File: src/rtl/i2c_master_arbiter.sv
// Two-requester round-robin arbiter in front of an I2C master controller.
// Issues one start per transaction and supports locked repeated-START chains.
module i2c_master_arbiter #(
  parameter int START_TIMEOUT = 255,
  parameter int ADDR_W        = 8
) (
  input  logic              clk,
  input  logic              reset,
  input  logic              req0,
  input  logic              req1,
  input  logic [ADDR_W-1:0] addr_rw0,
  input  logic [ADDR_W-1:0] addr_rw1,
  input  logic              lock0,
  input  logic              lock1,
  output logic              gnt0,
  output logic              gnt1,
  output logic              done0,
  output logic              done1,
  output logic              err0,
  output logic              err1,
  output logic              start,
  output logic [ADDR_W-1:0] address_rw,
  output logic              Sr,
  input  logic              busy
);

  typedef enum logic [2:0] {IDLE, ISSUE, WAIT_BUSY, WAIT_DONE, FINISH} state_t;

  localparam logic [7:0] TIMEOUT_LAST = 8'(START_TIMEOUT - 1);

  state_t            state_r, state_s;
  logic [1:0]        gnt_r, gnt_s;
  logic [1:0]        done_r, done_s;
  logic [1:0]        err_r, err_s;
  logic              owner_r, owner_s;
  logic              last_r, last_s;
  logic              start_r, start_s;
  logic              sr_r, sr_s;
  logic [ADDR_W-1:0] addr_r, addr_s;
  logic [7:0]        cnt_r, cnt_s;
  logic              winner_s;
  logic              owner_req_s;
  logic              owner_lock_s;
  logic [ADDR_W-1:0] owner_addr_s;

  function automatic logic [1:0] onehot2(input logic sel);
    onehot2 = sel ? 2'b10 : 2'b01;
  endfunction

  // Round-robin winner and current-owner input selection
  always_comb begin
    if (req0 && req1) begin
      winner_s = ~last_r;
    end else begin
      winner_s = req1;
    end
    owner_req_s  = owner_r ? req1 : req0;
    owner_lock_s = owner_r ? lock1 : lock0;
    owner_addr_s = owner_r ? addr_rw1 : addr_rw0;
  end

  // Next-state and next-output logic
  always_comb begin
    state_s = state_r;
    gnt_s   = gnt_r;
    owner_s = owner_r;
    last_s  = last_r;
    start_s = 1'b0;
    sr_s    = sr_r;
    addr_s  = addr_r;
    done_s  = 2'b00;
    err_s   = 2'b00;
    cnt_s   = cnt_r;
    case (state_r)
      IDLE: begin
        if (req0 || req1) begin
          state_s = ISSUE;
          owner_s = winner_s;
          gnt_s   = onehot2(winner_s);
          addr_s  = winner_s ? addr_rw1 : addr_rw0;
          start_s = 1'b1;
          sr_s    = 1'b0;
        end else begin
          gnt_s = 2'b00;
        end
      end
      ISSUE: begin
        state_s = WAIT_BUSY;
        cnt_s   = 8'd0;
      end
      WAIT_BUSY: begin
        if (busy) begin
          state_s = WAIT_DONE;
          cnt_s   = 8'd0;
        end else if (cnt_r >= TIMEOUT_LAST) begin
          // Controller never acknowledged: release the bus and report
          state_s = IDLE;
          gnt_s   = 2'b00;
          err_s   = onehot2(owner_r);
          cnt_s   = 8'd0;
        end else begin
          cnt_s = cnt_r + 8'd1;
        end
      end
      WAIT_DONE: begin
        if (!busy) begin
          state_s = FINISH;
        end else begin
          state_s = WAIT_DONE;
        end
      end
      FINISH: begin
        done_s = onehot2(owner_r);
        last_s = owner_r;
        if (owner_lock_s && owner_req_s) begin
          state_s = ISSUE;
          addr_s  = owner_addr_s;
          start_s = 1'b1;
          sr_s    = 1'b1;
        end else begin
          state_s = IDLE;
          gnt_s   = 2'b00;
        end
      end
      default: begin
        state_s = IDLE;
        gnt_s   = 2'b00;
      end
    endcase
  end

  // State and registered-output update
  always_ff @(posedge clk or negedge reset) begin
    if (!reset) begin
      state_r <= IDLE;
      gnt_r   <= 2'b00;
      owner_r <= 1'b0;
      last_r  <= 1'b1;
      start_r <= 1'b0;
      sr_r    <= 1'b0;
      addr_r  <= '0;
      done_r  <= 2'b00;
      err_r   <= 2'b00;
      cnt_r   <= 8'd0;
    end else begin
      state_r <= state_s;
      gnt_r   <= gnt_s;
      owner_r <= owner_s;
      last_r  <= last_s;
      start_r <= start_s;
      sr_r    <= sr_s;
      addr_r  <= addr_s;
      done_r  <= done_s;
      err_r   <= err_s;
      cnt_r   <= cnt_s;
    end
  end

  assign gnt0       = gnt_r[0];
  assign gnt1       = gnt_r[1];
  assign done0      = done_r[0];
  assign done1      = done_r[1];
  assign err0       = err_r[0];
  assign err1       = err_r[1];
  assign start      = start_r;
  assign Sr         = sr_r;
  assign address_rw = addr_r;

endmodule

File: config.mk
export PLATFORM = ihp-sg13g2
export DESIGN_NAME = i2c_master_arbiter
export DESIGN_NICKNAME = d
export VERILOG_FILES = /design/src/rtl/i2c_master_arbiter.sv
export SDC_FILE = /design/constraint.sdc
export NUM_CORES = 1
export LEC_CHECK = 0
export ABC_AREA = 1
export BUFFER_PORTS_ARGS = -buffer_cell sg13g2_buf_2
export CORE_MARGIN = 22
export CORE_UTILIZATION = 55
export DETAILED_ROUTE_END_ITERATION = 10
export PLACE_DENSITY = 0.83
export SETUP_SLACK_MARGIN = 0.3
export SYNTH_ARGS = -nofsm -noshare
export SYNTH_HDL_FRONTEND = slang
export SYNTH_SLANG_ARGS = --single-unit
File: constraint.sdc
create_clock -name clk -period 1.78 [get_ports clk]
set_input_delay 0.089 -clock clk [delete_from_list [all_inputs] [get_ports clk]]
set_output_delay 0.089 -clock clk [all_outputs]
set_load 0.02 [all_outputs]
==> results of run 1 <==
-- power by group --
part | switching, uW | internal, uW
logic | 379 | 223
clock network | 142 | 104
registers | 77.9 | 1150
-- what timing repair did --
action                                 in CTS  in global routing
hold buffers                                1                  0
setup buffers                               0                  0
endpoints found under the hold margin       1                  0
gates resized for setup                     0                  0
-- layout by cell type, fill, tap and decap left out --
cell	n
dfrbpq_1	29
nand3b_1	1
dlygate4sd3_1	1
o21ai_1	7
nand2_2	5
nor3_1	1
inv_4	1
nand2b_1	6
nand2_1	64
nor2b_1	2
nor3_2	1
nand3_1	21
xnor2_1	2
buf_1	8
nor2_1	11
buf_2	47
a21oi_1	7
inv_2	1
nor2_2	2
inv_1	16
-- how the worst max path moves through the flow --
stage	startpoint	endpoint	slack, ps	cells after the start
floorplan	state_r[2]$_DFFE_PN0P_	cnt_r[5]$_DFFE_PN0P_	940	7
global placement	state_r[1]$_DFFE_PN0P_	gnt_r[0]$_DFFE_PN0P_	730	8
detailed placement	state_r[1]$_DFFE_PN0P_	gnt_r[0]$_DFFE_PN0P_	640	8
CTS	state_r[1]$_DFFE_PN0P_	gnt_r[0]$_DFFE_PN0P_	630	8
global route	state_r[1]$_DFFE_PN0P_	gnt_r[1]$_DFFE_PN0P_	510	8
finish	state_r[1]$_DFFE_PN0P_	gnt_r[0]$_DFFE_PN0P_	620	8
-- sequential cells by signal, summed over array words and instances (netlist names) --
name,cells
address_rw,8
cnt_r,8
state_r,3
done_r,2
err_r,2
gnt_r,2
Sr,1
last_r,1
owner_r,1
start,1
-- cells by family after synthesis --
| kind of cell | after synthesis | synth area share (%) |
|---|---|---|
| and+or+nand+nor | 114 | 35.2 |
| DFF | 29 | 54.2 |
| buffers and inverters | 18 | 4.64 |
| AOI/OAI and AO/OA | 14 | 4.85 |
| xor gates and xnor gates | 2 | 1.11 |
-- metal layers --
layer,global-route usage (%),vias up
Metal1,-,693
Metal2,16.1,586
Metal3,9.28,36
Metal4,0,2
Metal5,0,-
-- area by class of cell --
cell class                      instances  area [um^2]
Fill cell                             262         1570
Sequential cell                        29         1420
Multi-Input combinational cell        130         1080
Timing Repair Buffer                   47          419
Inverter                               15         88.9
Clock buffer                            9         81.6
Clock inverter                          3         16.3
-- metrics by stage --
step,hold WS [ps],setup slack [ps]
final,99.5,617
after global routing,77.9,510
after CTS,88.9,631
after detailed placement,243,635
after global placement,235,725
after floorplan,147,940
-- worst max-delay path, delay by kind of cell (launching register included) --
kind / cells / cell delay [ps]
buffers and inverters: 1 / 210
AND/OR/NAND/NOR: 7 / 620
flip-flops: 1 / 240
==> summary.txt, run 1 <==
Yosys
  • Post-synthesis sequential area ratio: between 50% and 60%
  • Synth top cells by count: nand2_1 (64), dfrbpq_1 (29), nand3_1 (21), inv_1 (13), nor2_1 (11)
  • Top_reg_cell synth: dfrbpq_1
  • Post-Syn Area: between 0.002 and 0.003 mm^2
  • Warnings, synthesis: 1
  • Syn Inst Count: 177
  • Yosys top cell area share: 54.2%
  • Most common cell in the netlist: nand2_1
  • Library cells used by synthesis: 19
  • Syn Area/Cell: 14.8 um^2
  • Number of synthesized register bits: 29
  • Synth area leader: dfrbpq_1
  • Synth Net Count: 200
  • Area contributors post-synth: dfrbpq_1 (54%), nand2_1 (18%), nand3_1 (7.3%)

Placed design
  • Port bufs: 38
  • Post-detail-place hpwl: between 4000 and 5000 um
  • RePlAce Congestion: around 0.57
  • Placed Area: between 0.002 and 0.003 mm^2
  • DP Cell Count: between 200 and 250

Route
  • Antenna-violating nets left: 0
  • Number of DRC markers in iteration 0: 94
  • Metal4 Wirelength: about 140 um
  • Wirelength per Cell: 21.8 um
  • Vias per std cell: about 5.7
  • Top Layer Used: Metal5
  • Final WL: between 5000 and 6000 um
  • Via Count: approximately 1300
  • TritonRoute pass-1 iters: 4
  • Metal3 routed WL: 2200 um
  • Residual DRC count: 0
  • DRT Metal2 WL: ~2700 um

Worst setup path
  • Required time of the critical path: 1890 ps
  • Critical Setup Path Class: reg2reg
  • Setup crit end kind: flip-flop
  • Critical Path Source Type: flip-flop
  • Critical R2R Capture: gnt_r[0]$_DFFE_PN0P_
  • Sequence of cells on the critical path: nor2_2 -> nand3_1 -> nor2_1 -> nor2_1 -> buf_1 -> nand2_1 -> nand2_1 -> nand2_1
  • FF-to-FF Start: state_r[1]$_DFFE_PN0P_
  • Flop2flop setup slack: just over 600 ps
  • Arr. time, crit path: approximately 1300 ps
  • Maximum fanout along the worst path: 7
  • Slowest-stage cell, CP: dfrbpq_1
  • R2R cell count: 8
  • Most common cell on crit path: nand2_1
  • Crit-path max cell delay: between 200 and 250 ps

Timing
  • Min Clock Period, post-route: 1160 ps
  • Max-fanout violation count: 0
  • Count of pins over their slew limit: 0
  • Final hold violation count: 0
  • Slew headroom: between 90% and 100%
  • RSZ-0062 raised after global routing: no
  • Worst slew pin tran: around 230 ps
  • Clock skew: 8.43 ps
  • Endpoints failing setup: 0
  • Period Utilization, post-route: between 60 and 70%
  • Setup_tns: 0 ps
  • Max Freq: 0.860 GHz

CTS
  • Max clock buf depth: 2
  • Worst-Skew Late Latency: 220 ps
  • TritonCTS clock tree: done
  • H-Tree Depth: 3
  • CTS Root Cell: buf_2
  • Cts bufs inserted: 9
  • Clk sinks: 29
  • Worst-path clk slew: approximately 50 ps

Global route
  • Tot GR Track Use: under 10%
  • Largest net degree at the start of global routing: 9
  • GR Overflow Total: 0
  • First-pass GRT wire length: roughly 8300 um
  • Number of global-route vias before repair: 1386
  • Initial antenna violation count: 0

Layout
  • Area Overhead vs Synth: 18.5%
  • Share of layout cells above drive strength 1: 24.5%
  • Post-route non-filler standard cell count: 233
  • Fin area: ~0.0031 mm^2
  • Final core utilization: 66.5%
  • Antenna cell count: 0
  • Nets@finish: ~260

Floorplanning
  • Tap cells: 0
  • Area of the die: approximately 0.013 mm^2
  • Core area: ~0.0047 mm^2
  • Die Ht: around 110 um
  • Die W: between 100 and 150 um
  • Initial Utilization: around 56%
  • Io pins: 39
  • Row count: 18

Flow run
  • Max-Cap Viols: 0

Power
  • Tot Pwr: just over 2000 uW
  • Leakage power: about 0.11 uW
  • VDD IR max: a little under 0.008 V
  • PD cells: between 600 and 700 mW/mm^2

Min path
  • Worst hold-check path type: in2async

Outcome
  • Outcome: complete, no violations
Note: power is estimated with default switching activity, not from simulation.
==> run 2, diff against run 1 <==
--- a/config.mk
+++ b/config.mk
@@ -8,9 +8,9 @@
 export ABC_AREA = 1
 export BUFFER_PORTS_ARGS = -buffer_cell sg13g2_buf_2
 export CORE_MARGIN = 22
-export CORE_UTILIZATION = 55
+export CORE_UTILIZATION = 53
 export DETAILED_ROUTE_END_ITERATION = 10
-export PLACE_DENSITY = 0.83
+export PLACE_DENSITY = 0.81
 export SETUP_SLACK_MARGIN = 0.3
 export SYNTH_ARGS = -nofsm -noshare
 export SYNTH_HDL_FRONTEND = slang
==> constraint.sdc (replaced) <==
create_clock -name clk -period 1.1 [get_ports clk]
set_input_delay 0.055 -clock clk [delete_from_list [all_inputs] [get_ports clk]]
set_output_delay 0.055 -clock clk [all_outputs]
set_load 0.02 [all_outputs]
==> run 2 against run 1 <==
Against the previous run: final area is 15% higher; sequential share of layout area is 5.6 points lower; cell count is 15% higher; critical endpoint is now cnt_r[2]$_DFFE_PN0P_; largest cell class unchanged.
==> summary.txt, run 2 (same netlist as run 1, synthesis figures left out) <==
Outcome
  • Outcome: complete, no violations

Layout
  • Most common cell after layout, fill and taps aside: nand2_1
  • Nets@finish: 287 (+13%)
  • Area Overhead vs Synth: 35.8%
  • Antenna cell count: 0 (unchanged)
  • FILL cells: 207 (-21%)
  • Share of layout cells above drive strength 1: 36.9% (+12 points)
  • Commonest non-fill, non-tap cells in the layout: nand2_1 (49), buf_2 (47), buf_1 (32)

Timing
  • Count of pins over their slew limit: 0 (unchanged)
  • Max-fanout violation count: 0 (unchanged)
  • Period Utilization, post-route: 87.5% (+22 points)
  • Min Clock Period, post-route: 963 ps (-200 ps)
  • Slew headroom: 90.8% (about the same)
  • RSZ-0062 raised after global routing: yes
  • Final hold violation count: 0 (unchanged)
  • Worst slew pin tran: 231 ps (-1.30 ps)
  • Clock skew: 6.44 ps (-1.99 ps)
  • Final worst slack: 137 ps (-480 ps)
  • Max Freq: 1.04 GHz (+21%)
  • Endpoints failing setup: 0 (unchanged)
  • Setup_tns: 0 ps (unchanged)

CTS
  • Worst-path clk slew: 40 ps (about the same)
  • Max clock buf depth: 2 (unchanged)
  • Worst-Skew Late Latency: 220 ps (about the same)
  • Clk sinks: 29 (unchanged)
  • Cts bufs inserted: 9 (unchanged)
  • H-Tree Depth: 3 (unchanged)
  • CTS Root Cell: buf_4
  • TritonCTS clock tree: done

Worst setup path
  • Flop2flop setup slack: 140 ps (-480 ps)
  • Required time of the critical path: 1190 ps (-700 ps)
  • Critical R2R Capture: cnt_r[2]$_DFFE_PN0P_
  • Critical Setup Path Class: reg2reg
  • FF-to-FF Start: state_r[2]$_DFFE_PN0P_
  • Critical Path Source Type: flip-flop
  • Setup crit end kind: flip-flop
  • Arr. time, crit path: 1050 ps (-230 ps)
  • R2R cell count: 7 (-1)
  • Maximum fanout along the worst path: 7 (unchanged)

Placed design
  • RePlAce Congestion: 0.571 (+0.16%)
  • Port bufs: 38 (unchanged)
  • Worst slack, placed: 124 ps (-511 ps)
  • Post-detail-place hpwl: 4030 um (-4.7%)

Global route
  • Metal4 usage: 0% (unchanged)
  • First-pass GRT wire length: 8710 um (+4.5%)
  • GR peak layer: Metal2
  • Metal3 capacity usage during global routing: 10.0% (+0.74 points)
  • GR Overflow Total: 0 (unchanged)
  • Tot GR Track Use: 6.36% (+0.23 points)
  • Number of global-route vias before repair: 1459 (+5.3%)
  • Initial antenna violation count: 0 (unchanged)
  • Largest net degree at the start of global routing: 9 (unchanged)
  • GR Layer Usage Metal2: 16.2% (+0.10 points)

Min path
  • Worst hold-check path type: in2async

Route
  • Residual DRC count: 0 (unchanged)
  • TritonRoute pass-1 iters: 4 (unchanged)
  • Vias per std cell: 5.24 (-7.3%)
  • Metal3 routed WL: 2310 um (+5.1%)
  • Antenna-violating nets left: 0 (unchanged)
  • DRT Metal2 WL: 3010 um (+9.7%)
  • Via Count: 1405 (+6.7%)
  • Metal4 Wirelength: 220 um (+63%)
  • Final WL: 5550 um (+9.1%)
  • Wirelength per Cell: 20.7 um (-5.1%)
  • Number of DRC markers in iteration 0: 65 (-31%)

Power
  • Sw Ratio: 29.3% (+0.49 points)
  • Leakage power: 0.103 uW (-6.3%)
  • PD cells: 1100 mW/mm^2 (+65%)
  • Clock power share: 15.1% (+3.3 points)
  • NetSw: 1150 uW (+92%)
  • VDD IR max: 0.0161 V (+100%)
  • Logic pwr share: 33.6% (+4.6 points)
  • Internal power: 2770 uW (+87%)
  • Seq pwr share: 51.3% (-7.9 points)

Floorplanning
  • Die Ht: 114 um (+1.1%)
  • Tap cells: 0 (unchanged)
  • Io pins: 39 (unchanged)
  • Initial Utilization: 54.9% (-1.2 points)
  • Row count: 18 (unchanged)
  • Area of the die: 0.0131 mm^2 (+2.3%)
  • Core area: 0.00477 mm^2 (+2.1%)
  • Die W: 114 um (+1.1%)

Flow run
  • Max-Cap Viols: 0 (unchanged)
## run 2: cell types whose count changed in the layout (fill, tap and decap cells not counted), moves of 5 or more
cell	previous run	this run
buf_1	8	32
nand2_1	64	49
nand2_2	5	20
buf_4	0	10
a21oi_1	7	2
a21oi_2	0	5
dfrbpq_1	29	24
dfrbpq_2	0	5
## run 2: worst max-delay path by stage
| stage | start | to | slack, ps | cells after the start |
|---|---|---|---|---|
| global route | state_r[2]$_DFFE_PN0P_ | cnt_r[2]$_DFFE_PN0P_ | 30 | 7 |
| CTS | state_r[1]$_DFFE_PN0P_ | address_rw[5]$_DFFE_PN0P_ | 170 | 8 |
| detailed placement | state_r[1]$_DFFE_PN0P_ | address_rw[5]$_DFFE_PN0P_ | 120 | 8 |
| finish | state_r[2]$_DFFE_PN0P_ | cnt_r[2]$_DFFE_PN0P_ | 140 | 7 |
| global placement | state_r[1]$_DFFE_PN0P_ | address_rw[5]$_DFFE_PN0P_ | 140 | 8 |
| floorplan | state_r[2]$_DFFE_PN0P_ | cnt_r[5]$_DFFE_PN0P_ | 270 | 7 |
## run 2: through the flow
| stage | cells | area (um^2) | hold WS (ps) | utilization [%] | power, uW |
|---|---|---|---|---|---|
| 3_5_place_dp | 222 | 3020 | 208 | 63.4 | 3000 |
| 4_1_cts | 262 | 3450 | 72.5 | 72.3 | 3800 |
| 3_3_place_gp | 222 | 3020 | 204 | 63.4 | 2960 |
| 2_1_floorplan | 177 | 2640 | 113 | - | 2640 |
| 5_1_grt | 268 | 3560 | 59.8 | 74.6 | 4150 |
| 6_report | 268 | 3560 | 82.1 | 74.6 | 3920 |
## run 2: area by class of cell
cell class / count / area [um^2] / share of cell area, %
Clock inverter: 3 / 16.3 / 0.459
Inverter: 15 / 98.0 / 2.75
Sequential cell: 29 / 1430 / 40.2
Clock buffer: 12 / 152 / 4.28
Multi-Input combinational cell: 130 / 1170 / 32.9
Timing Repair Buffer: 79 / 691 / 19.4
## run 2: routing by layer
| metal | vias to the layer above | share of wire, % |
|---|---|---|
| Metal1 | 762 | - |
| Metal2 | 605 | 54 |
| Metal3 | 36 | 42 |
| Metal5 | - | 0.27 |
| Metal4 | 2 | 4.0 |
## run 2: critical path: stages (launching register included)
cell and delay, ps:
dfrbpq_2 220, inv_4 30, nand3b_1 150, nor2_2 110, nand2_2 120, nand2_2 80
nand2_2 60, a21oi_2 60
## run 2: power by group through the flow
stage          sequential (uW)  clock, uW  combinational (uW)
2_1_floorplan             2100          0                 537
3_3_place_gp              2010          0                 950
3_5_place_dp              2020          0                 983
4_1_cts                   2010        611                1180
5_1_grt                   2040        660                1450
6_report                  2010        594                1320
## run 2: timing repair
item	CTS	global route
setup buffers	24	6
setup endpoints to repair	22	26
pin swaps	16	10
hold buffers	1	0
gates resized for setup	23	15
endpoints found under the hold margin	1	0
==> run 3, diff against run 2 <==
--- a/config.mk
+++ b/config.mk
@@ -7,7 +7,8 @@
 export LEC_CHECK = 0
 export ABC_AREA = 1
 export BUFFER_PORTS_ARGS = -buffer_cell sg13g2_buf_2
-export CORE_MARGIN = 22
+export CAP_MARGIN = 5
+export CORE_MARGIN = 17
 export CORE_UTILIZATION = 53
 export DETAILED_ROUTE_END_ITERATION = 10
 export PLACE_DENSITY = 0.81
==> run 3 against run 2 <==
Against the previous run: global-route usage rose by 1.4 points; hold slack got worse by 41 ps; clock power rose by 1%; first-iteration DRC count rose by 65%; final area rose by 2.0%; sequential share of layout area fell by 0.88 points; setup slack got worse by 14 ps; sequential power barely moved; critical endpoint is now address_rw[3]$_DFFE_PN0P_; largest power group unchanged.
==> summary.txt, run 3 (same netlist as run 1, synthesis figures left out) <==
Worst setup path
  • Setup crit end kind: flip-flop
  • Critical Setup Path Class: reg2reg
  • R2R cell count: 8 (+1)
  • Critical Path Source Type: flip-flop
  • Arr. time, crit path: 1070 ps (+20 ps)
  • Most common cell on crit path: nand2_2
  • Slowest-stage cell, CP: dfrbpq_2
  • Required time of the critical path: 1190 ps (about the same)
  • Sequence of cells on the critical path: nor2_2 -> nand3_1 -> buf_2 -> nand2_2 -> nand2_1 -> nand2_2 -> nand2_2 -> nand2_1
  • Crit-path max cell delay: 200 ps (-20 ps)
  • Maximum fanout along the worst path: 8 (+1)

Route
  • Residual DRC count: 0 (unchanged)
  • Antenna-violating nets left: 0 (unchanged)
  • Vias per std cell: 5.62 (+7.2%)
  • Wirelength per Cell: 21.5 um (+3.8%)
  • Final WL: 5850 um (+5.3%)
  • Number of DRC markers in iteration 0: 107 (+65%)
  • TritonRoute pass-1 iters: 4 (unchanged)
  • Metal3 routed WL: 2330 um (+0.78%)
  • DRT Metal2 WL: 3130 um (+4.0%)
  • Metal4 Wirelength: 393 um (+79%)
  • Via Count: 1528 (+8.8%)

CTS
  • Worst-path clk slew: 40 ps (about the same)
  • H-Tree Depth: 3 (unchanged)
  • Worst-Skew Late Latency: 210 ps (about the same)
  • Cts bufs inserted: 9 (unchanged)
  • CTS Root Cell: buf_4
  • Clk sinks: 29 (unchanged)
  • Max clock buf depth: 2 (unchanged)
  • TritonCTS clock tree: done

Timing
  • Setup_tns: 0 ps (unchanged)
  • Slew headroom: 91.1% (+0.27 points)
  • Final hold violation count: 0 (unchanged)
  • Max-fanout violation count: 0 (unchanged)
  • Worst slew pin tran: 224 ps (-6.83 ps)
  • Worst hold slack: 40.7 ps (-41.3 ps)
  • Endpoints failing setup: 0 (unchanged)
  • Max Freq: 1.02 GHz (-1.5%)
  • RSZ-0062 raised after global routing: yes
  • Clock skew: 7.62 ps (+1.17 ps)
  • Period Utilization, post-route: 88.8% (+1.3 points)
  • Min Clock Period, post-route: 977 ps (+14.3 ps)
  • Count of pins over their slew limit: 0 (unchanged)

Layout
  • Share of layout cells above drive strength 1: 39.0% (+2.0 points)
  • FILL cells: 200 (-3.4%)
  • Final core utilization: 76.6% (+2.0 points)
  • Most common cell after layout, fill and taps aside: buf_2
  • Area Overhead vs Synth: 38.5%
  • Fin area: 0.00363 mm^2 (+2.0%)
  • Antenna cell count: 0 (unchanged)
  • Nets@finish: 291 (+1.4%)
  • Seq. cell area: 0.00143 mm^2 (-0.25%)
  • Commonest non-fill, non-tap cells in the layout: buf_2 (49), nand2_1 (43), buf_1 (33)
  • Footprint of the multi-input gates: 0.00119 mm^2 (+1.7%)

Power
  • VDD IR max: 0.0245 V (+52%)
  • PD cells: 1110 mW/mm^2 (+0.78%)
  • Leakage power: 0.0975 uW (-5.0%)

Floorplanning
  • Area of the die: 0.0109 mm^2 (-17%)
  • Initial Utilization: 55.3% (+0.38 points)
  • Die W: 104 um (-8.7%)
  • Io pins: 39 (unchanged)
  • Core area: 0.00474 mm^2 (-0.68%)
  • Tap cells: 0 (unchanged)
  • Row count: 18 (unchanged)
  • Die Ht: 104 um (-8.7%)

Global route
  • Initial antenna violation count: 0 (unchanged)
  • Largest net degree at the start of global routing: 9 (unchanged)
  • First-pass GRT wire length: 9090 um (+4.4%)
  • Tot GR Track Use: 7.78% (+1.4 points)
  • Number of global-route vias before repair: 1450 (-0.62%)
  • GR Overflow Total: 0 (unchanged)

Flow run
  • Max-Cap Viols: 0 (unchanged)

Placed design
  • RePlAce Congestion: 0.547 (-4.2%)
  • Port bufs: 38 (unchanged)
  • Post-detail-place hpwl: 4100 um (+1.9%)
  • Placed Area: 0.00303 mm^2 (+0.24%)

Outcome
  • Outcome: complete, no violations

Min path
  • Worst hold-check path type: in2async
-- run 3: through the flow --
step,cells,total power [uW],setup slack (ps)
floorplan,177,2640,269
global placement,223,2960,117
detailed placement,223,3010,75.4
CTS,267,3870,149
global route,272,4260,26.9
finish,272,4030,123
-- run 3: layout make-up --
class | count | area share (%)
Multi-Input combinational cell | 130 | 32.8
Clock buffer | 12 | 4.20
Sequential cell | 29 | 39.3
Clock inverter | 3 | 0.450
Timing Repair Buffer | 83 | 20.6
Inverter | 15 | 2.60
-- run 3: metal layers --
metal | vias to the layer above | part of all wire, % | GRT usage [%]
Metal1 | 772 | - | -
Metal2 | 689 | 53 | 21.0
Metal3 | 67 | 40 | 11.1
Metal4 | 0 | 6.7 | 0.406
Metal5 | - | 0 | 0
-- run 3: repair_timing --
action,4_1_cts,5_1_grt
setup endpoints to repair,24,26
setup buffers,28,5
pin swaps,13,9
resized for setup,26,21
hold buffers,1,0
hold endpoints to repair,1,0
-- run 3: report_power, final --
group          total, uW  switching [uW]  internal, uW
logic               1420             804           621
registers           2010             129          1880
clock network        602             264           337
total               4030            1200          2830
-- run 3: worst paths after layout --
path | from | slack, ps | end
worst min register to register | owner_r$_DFFE_PN0P_ | 280 | err_r[0]$_DFF_PN0_
worst min-delay path | reset | 40 | cnt_r[7]$_DFFE_PN0P_
worst max register to register | state_r[1]$_DFFE_PN0P_ | 120 | address_rw[3]$_DFFE_PN0P_
worst max-delay path | state_r[1]$_DFFE_PN0P_ | 120 | address_rw[3]$_DFFE_PN0P_
max in group asynchronous | reset | 770 | cnt_r[3]$_DFFE_PN0P_
min in group clk | addr_rw0[1] | 90 | address_rw[1]$_DFFE_PN0P_
-- run 3: critical path, delay by kind of cell (launching register included) --
kind	cells	cell delay [ps]
buffers and inverters	1	130
flip-flops	1	200
AND/OR/NAND/NOR	7	520
